File: config.mk
export PLATFORM = ihp-sg13g2
export DESIGN_NAME = counter_16
export DESIGN_NICKNAME = d
export VERILOG_FILES = /design/src/rtl/counter_16.sv
export SDC_FILE = /design/constraint.sdc
export NUM_CORES = 1
export LEC_CHECK = 0
export BUFFER_PORTS_ARGS = -buffer_cell sg13g2_buf_2
export CAP_MARGIN = 40
export CORE_AREA = 18 18 81 84
export DETAILED_ROUTE_END_ITERATION = 16
export DIE_AREA = 0 0 99 102
export MAX_ROUTING_LAYER = Metal4
export SLEW_MARGIN = 20
export SYNTH_ARGS = -nofsm -noshare
export SYNTH_HDL_FRONTEND = slang
export SYNTH_SLANG_ARGS = --single-unit
File: constraint.sdc
create_clock -name clk -period 1.34 [get_ports clk]
set_input_delay 0 -clock clk [delete_from_list [all_inputs] [get_ports clk]]
set_output_delay 0 -clock clk [all_outputs]
set_load 0.01 [all_outputs]
File: src/rtl/counter_16.sv
// -----------------------------------------------------------------------------
// counter_16
//   Free-running modulo-MODULUS binary up-counter. It advances by one on every
//   rising clock edge and wraps from MODULUS-1 to 0. Use it as a generic
//   timebase or sequence source. There is no enable, load or direction control.
//
// Parameters
//   WIDTH        count width in bits (>= 1)
//   MODULUS      counting modulus, 2 <= MODULUS <= 2**WIDTH
//   RESET_VALUE  value loaded by reset, < MODULUS
//
// Ports
//   clk    in   1      rising-edge clock
//   reset  in   1      asynchronous, active-high reset (loads RESET_VALUE)
//   count  out  WIDTH  current count, driven straight from the count register
// -----------------------------------------------------------------------------
module counter_16 #(
    parameter int WIDTH       = 4,
    parameter int MODULUS     = 16,
    parameter int RESET_VALUE = 0
) (
    input  logic             clk,
    input  logic             reset,
    output logic [WIDTH-1:0] count
);

    // The modulus is held one bit wider than the count. This lets
    // MODULUS == 2**WIDTH be represented exactly.
    localparam logic [WIDTH:0]   MOD_W = (WIDTH + 1)'(MODULUS);
    localparam logic [WIDTH:0]   TOP_W = MOD_W - (WIDTH + 1)'(1);
    localparam logic [WIDTH-1:0] RST_W = WIDTH'(RESET_VALUE);

    // Reject parameter sets that cannot produce a legal counting sequence.
    if (WIDTH < 1) begin : g_bad_width
        $error("counter_16: WIDTH must be >= 1");
    end
    if (MODULUS < 2 || MODULUS > (1 << WIDTH)) begin : g_bad_modulus
        $error("counter_16: MODULUS must satisfy 2 <= MODULUS <= 2**WIDTH");
    end
    if (RESET_VALUE < 0 || RESET_VALUE >= MODULUS) begin : g_bad_reset_value
        $error("counter_16: RESET_VALUE must be < MODULUS");
    end

    logic [WIDTH-1:0] count_r;
    logic [WIDTH-1:0] count_nxt_s;

    // Next-count logic: wrap at the terminal value.
    // Any out-of-range content (>= MODULUS) also goes to 0, so the counter
    // cannot lock up after an unreset power-up.
    always_comb begin
        count_nxt_s = count_r;
        if ({1'b0, count_r} >= TOP_W) begin
            count_nxt_s = {WIDTH{1'b0}};
        end else begin
            count_nxt_s = count_r + WIDTH'(1);
        end
    end

    // Count register: reset clears it asynchronously, otherwise it advances every edge.
    always_ff @(posedge clk or posedge reset) begin
        if (reset) begin
            count_r <= RST_W;
        end else begin
            count_r <= count_nxt_s;
        end
    end

    assign count = count_r;

endmodule

==> flow_summary.yaml, run 1 <==
synthesis:
  synth_seq_cells: 4
  yosysSeqAreaShare_pct: 73.5
  yosys_warnings: 1
  yosys.cell_types.count: 6
  synth_area_per_cell_um2: 24.2
  syn_inst: 11
  synth_area_um2: 267
  syn-num-nets: 13
critical_path:
  cp_max_fo: 5
  crit_end: "count[3]"
  cp.arrival_ns: 0.57
  required_ns: 1.36
  criticalPathCategory: "reg -> reg"
  timing.rr.start: "count[0]"
  reg2regPathDepth: 2
  startpoint_type: "register"
  r2r_setup_slack_ns: 0.79
  startpoint: "count[0]"
  endpoint_kind: "register"
  worst_r2r_endpoint: "count[3]"
sta:
  slew_violations: 0
  fin_crit_sh_pct: 41.1
  finalSetupViolCount: 0
  drv_fanout: 0
  min_period_ns: 0.550
  fin_worst_skew_ns: 0.000925
  rsz0062_at_grt: "false"
  final.setup.tns_ns: 0
  fmax_mhz: 1820
  slew-limit-headroom_pct: 95.9
  worstMarginPinSlew_ns: 0.102
  hold_viol: 0
final_layout:
  area_growth_syn_to_layout_pct: 27.2
  finalInstanceArea_um2: 339
  drive_gt1_share_pct: 42.1
  layout_commonest_cell: "buf_2"
  most-common-layout-cells: "buf_2 (8), dfrbpq_1 (4), inv_1 (2), xnor2_1 (2)"
  stdcell_count: 19
  fillers: 314
  final_util_pct: 8.46
  largest_register_ffs: 4
  antenna_cells: 0
  nNetsFinal: 23
detailed_routing:
  vias: 93
  postRouteAntennaNets: 0
  wl_um: 460
  viasPerCell: 4.89
  firstDrtPassIters: 2
  drcViolationCount: 0
  drt-initial-drc-count: 23
  wl_per_cell_um: 24.2
cts:
  cts_buffers: 3
  holdBufCountCts: 0
  clock_sinks: 4
  h-tree-depth: 1
  clk_pin_slew_ns: 0.03
  ctsResizeCount: 0
  clk_path_buf_depth: 2
  cts_tree: "done"
  clock_latency_ns: 0.14
  postCtsSetupRepairBufs: 0
  cts_root_buf: "buf_2"
grt:
  grt_pass1_wl_um: 763
  overflow: 0
  grtUsageTotal_pct: 1.20
  grt_max_degree: 6
  antenna_found_initial: 0
  grt_pass1_vias: 100
die:
  initial_core_util_pct: 6.65
  die_w_um: 99
  placementRows: 17
  die-area_um2: 10100
  taps: 0
  core_area_um2: 4010
  pin_count: 6
  die_h_um: 102
pwr:
  switching_share_pct: 13.7
  power.density_nw_per_um2: 695
  vdd_ir_drop_max_v: 0.000292
  p_leak_nw: 228
  intPower_w: 0.000203
  comb_power_share_pct: 1.0
  p_seq_share_pct: 67.4
  power_switching_w: 0.0000323
  p_clk_share_pct: 31.6
placement:
  placed_area_um2: 312
  placed_cells: 16
  gp_congestion: 0.544
  io_buffers: 5
outcome:
  status: "finished clean"
job:
  max_cap_viol_count: 0
hold_path:
  worstHoldPathType: "in -> async"
## per-layer routing
metal | track usage, % | wire length, um | vias up
Metal3 | 1.45 | 287 | 0
Metal5 | - | 0 | -
Metal2 | 2.07 | 173 | 41
Metal4 | 0 | 0 | 0
Metal1 | - | - | 52
## power by group through the flow
stage | Sequential, W | Clock [W] | Combinational (W)
final | 0.000159 | 0.0000746 | 0.00000236
after global routing | 0.000159 | 0.0000890 | 0.00000269
after CTS | 0.000159 | 0.0000759 | 0.00000240
after detailed placement | 0.000160 | 0 | 0.00000239
after global placement | 0.000160 | 0 | 0.00000238
after floorplan | 0.000160 | 0 | 0.00000124
## critical path: stages (launching register included)
cell and delay [ns]:
dfrbpq_1 0.22, nand3_1 0.10, xnor2_1 0.11
## final cells by class
class / instances / area (um2) / area share, %
Multi-Input combinational cell: 5 / 59.9 / 17.6
Inverter: 2 / 10.9 / 3.21
Sequential cell: 4 / 196 / 57.8
Timing Repair Buffer: 5 / 45.4 / 13.4
Clock buffer: 3 / 27.2 / 8.02
## through the flow
stage | hold WS, ns | power [W] | setup slack [ns]
after floorplan | 0.181 | 0.000161 | 0.803
after global placement | 0.254 | 0.000163 | 0.808
after detailed placement | 0.253 | 0.000163 | 0.793
after CTS | 0.129 | 0.000237 | 0.779
after global routing | 0.131 | 0.000250 | 0.742
final | 0.130 | 0.000236 | 0.790
## worst min-delay path by stage
| stage | startpoint | to | slack, ns |
|---|---|---|---|
| after CTS | reset | count[0] | 0.13 |
| after global placement | count[3] | count[3] | 0.25 |
| after floorplan | count[3] | count[3] | 0.18 |
| final | reset | count[0] | 0.13 |
| after global routing | reset | count[2] | 0.13 |
| after detailed placement | count[3] | count[3] | 0.25 |
## cells in the mapped netlist
| library cell | count | share of area (%) |
|---|---|---|
| nand3_1 | 1 | 3.4 |
| xnor2_1 | 2 | 11 |
| nand2_1 | 1 | 2.7 |
| xor2_1 | 1 | 5.4 |
| inv_1 | 2 | 4.1 |
| dfrbpq_1 | 4 | 73 |
## cells by family after synthesis
kind of cell | count (synthesis) | synth area share [%]
DFF | 4 | 73.5
buffers and inverters | 2 | 4.08
xor gates and xnor gates | 3 | 16.3
and+or+nand+nor | 2 | 6.12
(Power assumes the default switching activity.)
==> run 2: changes to the inputs <==
--- a/config.mk
+++ b/config.mk
@@ -5,6 +5,7 @@
 export SDC_FILE = /design/constraint.sdc
 export NUM_CORES = 1
 export LEC_CHECK = 0
+export ABC_AREA = 1
 export BUFFER_PORTS_ARGS = -buffer_cell sg13g2_buf_2
 export CAP_MARGIN = 40
 export CORE_AREA = 18 18 81 84
==> constraint.sdc (replaced) <==
create_clock -name clk -period 0.8 [get_ports clk]
set_input_delay 0 -clock clk [delete_from_list [all_inputs] [get_ports clk]]
set_output_delay 0 -clock clk [all_outputs]
set_load 0.01 [all_outputs]
==> run 2 against run 1 <==
- clock power is 61% higher
- maximum frequency shrank 1.4%
- clock skew hardly changed
==> flow_summary.yaml, run 2 <==
critical_path:
  startpoint_type: "register"
  crit_chain: "nand2_2 > nor2b_2 > nand2_1 > nand2_1"
  startpoint: "count[0]"
  endpoint_kind: "register"
  path_common_cell: "nand2_1"
  timing.rr.start: "count[0]"
  criticalPathCategory: "reg -> reg"
  required_ns: 0.82
  crit_path_top_delay_cell: "dfrbpq_1"
  cp_slowest_stage_delay_ns: 0.23
  cp_max_fo: 5
  cp.arrival_ns: 0.58
final_layout:
  antenna_cells: 0
  drive_gt1_share_pct: 43.5
  stdcell_count: 23
  largest_register_ffs: 4
  layout_commonest_cell: "buf_2"
  nNetsFinal: 27
  area_growth_syn_to_layout_pct: 24.5
  most-common-layout-cells: "buf_2 (8), dfrbpq_1 (4), inv_1 (3), nand2_1 (3)"
synthesis:
  syn-num-nets: 17
  ys_top_cells_by_count: "dfrbpq_1 (4), inv_1 (3), nand2_1 (3)"
  yosysSeqAreaShare_pct: 66.3
  synthFlopType: "dfrbpq_1"
  syn_inst: 15
  synthDominantCellAreaShare_pct: 66.3
  yosys_warnings: 1
  synth_area_um2: 296
  synth_seq_cells: 4
  synth_area_per_cell_um2: 19.7
  yosysMostFrequentCell: "dfrbpq_1"
  synth_area_leaders: "dfrbpq_1 (66%), nand2_1 (7.4%), inv_1 (5.5%), xnor2_1 (4.9%), xor2_1 (4.9%)"
  yosys.area.top_type: "dfrbpq_1"
  yosys.cell_types.count: 8
detailed_routing:
  wl_per_cell_um: 23.7
  firstDrtPassIters: 2
  wl_um: 546
  viasPerCell: 4.96
  drt-initial-drc-count: 12
  drcViolationCount: 0
  vias: 114
  postRouteAntennaNets: 0
sta:
  fin_crit_sh_pct: 69.8
  drv_fanout: 0
  slew_violations: 0
  rsz0062_at_grt: "false"
  finalSetupViolCount: 0
  slew-limit-headroom_pct: 95.8
  min_period_ns: 0.558
  hold_viol: 0
  final.setup.tns_ns: 0
  worstMarginPinSlew_ns: 0.105
  fin_worst_skew_ns: 0.000622
  fmax_mhz: 1790
cts:
  h-tree-depth: 1
  cts_buffers: 3
  cts_root_buf: "buf_2"
  holdBufCountCts: 0
  cts_tree: "done"
  ctsResizeCount: 0
  clk_path_buf_depth: 2
  clock_latency_ns: 0.13
  clock_sinks: 4
  postCtsSetupRepairBufs: 0
  clk_pin_slew_ns: 0.03
pwr:
  p_leak_nw: 228
  power.density_nw_per_um2: 1060
  vdd_ir_drop_max_v: 0.00355
grt:
  grt_max_degree: 6
  antenna_found_initial: 0
  overflow: 0
  grtUsageTotal_pct: 1.34
  grt_pass1_wl_um: 871
  grt_pass1_vias: 138
die:
  die-area_um2: 10100
  pin_count: 6
  initial_core_util_pct: 7.38
  die_h_um: 102
  core_area_um2: 4010
  placementRows: 17
  die_w_um: 99
  taps: 0
outcome:
  status: "finished clean"
hold_path:
  worstHoldPathType: "in -> async"
placement:
  io_buffers: 5
  placed_cells: 20
  gp_congestion: 0.594
job:
  max_cap_viol_count: 0
-- run 2: where the power goes --
| group | switching, W | internal, W |
|---|---|---|
| combinational | 0.00000253 | 0.00000146 |
| sequential | 0 | 0.000266 |
| clock | 0.0000464 | 0.0000730 |
-- run 2: area by class of cell --
cell class,count,area (um2)
Fill cell,307,3640
Sequential cell,4,196
Multi-Input combinational cell,8,83.5
Timing Repair Buffer,5,45.4
Clock buffer,3,27.2
Inverter,3,16.3
-- run 2: worst paths after layout --
kind / endpoint / depth (start not counted) / slack [ns]
max: count[3] / 4 / 0.24
min: count[3] / 2 / 0.14
max reg2reg: count[3] / 4 / 0.24
min reg2reg: count[1] / 1 / 0.30
max in group asynchronous: count[1] / 2 / 0.64
min in group clk: count[1] / 1 / 0.30
-- run 2: routing by layer --
layer | up-vias | part of all wire, % | GRT usage, % | routed length (um)
Metal1 | 64 | - | - | -
Metal2 | 50 | 36 | 1.36 | 198
Metal3 | 0 | 64 | 2.38 | 348
Metal4 | 0 | 0 | 0 | 0
Metal5 | - | 0 | - | 0
-- run 2: cell families after synthesis --
logic type / share of synthesized area (%)
xor gates and xnor gates: 9.82
buffers and inverters: 5.52
DFF: 66.3
and+or+nand+nor: 18.4
-- run 2: metrics by stage --
step                      hold WS [ns]  worst slack [ns]  util [%]  area, um2  total power, W
after floorplan                  0.181             0.262         -        296        0.000270
after global placement           0.266             0.272      8.51        341        0.000272
after detailed placement         0.275             0.253      8.51        341        0.000272
after CTS                        0.134             0.238      9.19        368        0.000396
after global routing             0.132             0.171      9.19        368        0.000410
final                            0.135             0.242      9.19        368        0.000390
-- run 2: critical path: cells and delay by family (launching register included) --
| kind | cells | cell delay, ns |
|---|---|---|
| AND/OR/NAND/NOR | 4 | 0.22 |
| flip-flops | 1 | 0.23 |
==> run 3: changes to the inputs <==
--- a/config.mk
+++ b/config.mk
@@ -5,7 +5,7 @@
 export SDC_FILE = /design/constraint.sdc
 export NUM_CORES = 1
 export LEC_CHECK = 0
-export ABC_AREA = 1
+export ABC_AREA = 0
 export BUFFER_PORTS_ARGS = -buffer_cell sg13g2_buf_2
 export CAP_MARGIN = 40
 export CORE_AREA = 18 18 81 84
==> run 3 against run 2 <==
- utilization shrank 0.72 points
- final cell count shrank 17%
- register-to-register slack is essentially flat
- critical path type unchanged
- cell area shrank 7.9%
- clock-buffer cell count is the same
- power grew 2.1%
- global-route usage shrank 0.19 points
- clock power grew 7%
- worst hold slack gained 0.0028 ns
- sequential cell count is the same
==> flow_summary.yaml, run 3 (synthesized netlist as in run 1, its figures left out) <==
outcome:
  status: "finished clean"
die:
  core_area_um2: 4010
  placementRows: 17
  pin_count: 6
  taps: 0
  initial_core_util_pct: 6.65
  die_w_um: 99
  die-area_um2: 10100
  die_h_um: 102
pwr:
  power.density_nw_per_um2: 1170
  p_leak_nw: 229
  vdd_ir_drop_max_v: 0.000903
grt:
  overflow: 0
  grtUsageTotal_pct: 1.15
  grt_pass1_vias: 127
  antenna_found_initial: 0
  grt_max_degree: 6
  grt_pass1_wl_um: 806
detailed_routing:
  postRouteAntennaNets: 0
  vias: 102
  wl_metal2_um: 185
  wl_per_cell_um: 25.6
  firstDrtPassIters: 2
  dr_wl_metal3_um: 301
  drt-initial-drc-count: 15
  viasPerCell: 5.37
  drcViolationCount: 0
  route.metal4.wl_um: 0
  wl_um: 487
cts:
  clk_path_buf_depth: 2
  cts_buffers: 3
  cts_root_buf: "buf_2"
  postCtsSetupRepairBufs: 0
  cts_tree: "done"
  clock_sinks: 4
  h-tree-depth: 1
  clk_pin_slew_ns: 0.03
  ctsResizeCount: 0
  clock_latency_ns: 0.14
  holdBufCountCts: 0
final_layout:
  fillers: 312
  final_util_pct: 8.46
  seqCellArea_um2: 196
  nNetsFinal: 23
  stdcell_count: 19
  largest_register_ffs: 4
  most-common-layout-cells: "buf_2 (8), dfrbpq_1 (4), inv_1 (2), xnor2_1 (2)"
  multiInputGateArea_um2: 59.9
  antenna_cells: 0
  layout_commonest_cell: "buf_2"
  area_growth_syn_to_layout_pct: 27.2
  drive_gt1_share_pct: 42.1
sta:
  fin_worst_skew_ns: 0.00201
  hold_viol: 0
  slew_violations: 0
  fin_hold_ws_ns: 0.138
  rsz0062_at_grt: "false"
  final.setup.tns_ns: 0
  fin_crit_sh_pct: 70.9
  worstMarginPinSlew_ns: 0.111
  fmax_mhz: 1760
  drv_fanout: 0
  min_period_ns: 0.567
  finalSetupViolCount: 0
  slew-limit-headroom_pct: 95.6
critical_path:
  crit_chain: "nand3_1 > xnor2_1"
  cp_slowest_stage_delay_ns: 0.23
  endpoint_kind: "register"
  criticalPathCategory: "reg -> reg"
  cp_max_fo: 5
  required_ns: 0.82
  crit_path_top_delay_cell: "dfrbpq_1"
  cp.arrival_ns: 0.59
  startpoint_type: "register"
placement:
  io_buffers: 5
  gp_congestion: 0.544
  placed_cells: 16
hold_path:
  worstHoldPathType: "in -> async"
job:
  max_cap_viol_count: 0
==> run 3: final cells by class <==
| type | count | area share (%) |
|---|---|---|
| Clock buffer | 3 | 8.02 |
| Sequential cell | 4 | 57.8 |
| Timing Repair Buffer | 5 | 13.4 |
| Multi-Input combinational cell | 5 | 17.6 |
| Inverter | 2 | 3.21 |
==> run 3: path summary, 6_finish.rpt <==
kind,slack [ns],cells past startpoint,start,to
min in group clk,0.29,1,count[3],count[3]
worst max register to register,0.23,2,count[0],count[3]
worst max-delay path,0.23,2,count[0],count[3]
worst min-delay path,0.14,2,reset,count[0]
max in group asynchronous,0.64,2,reset,count[1]
worst min register to register,0.29,1,count[3],count[3]
==> run 3: critical path, delay by kind of cell (launching register included) <==
| family | cells | cell delay (ns) |
|---|---|---|
| and+or+nand+nor | 1 | 0.11 |
| xor gates and xnor gates | 1 | 0.11 |
| DFF | 1 | 0.23 |
==> run 3: metrics by stage <==
stage               total power, W  setup WS [ns]  cell area (um2)
floorplan                 0.000270          0.263              267
global placement          0.000272          0.275              312
detailed placement        0.000273          0.253              312
CTS                       0.000400          0.228              339
global route              0.000410          0.209              339
finish                    0.000398          0.233              339
==> run 3: layer usage <==
metal | GRT usage [%] | vias to the layer above | part of all wire (%)
Metal2 | 1.50 | 49 | 38
Metal5 | - | - | 0
Metal4 | 0 | 0 | 0
Metal1 | - | 53 | -
Metal3 | 1.78 | 0 | 62
==> run 3: where the power goes <==
part	total (W)	switching, W	internal (W)
sequential	0.000266	0	0.000266
combinational	0.00000421	0.00000275	0.00000146
clock	0.000128	0.0000542	0.0000732
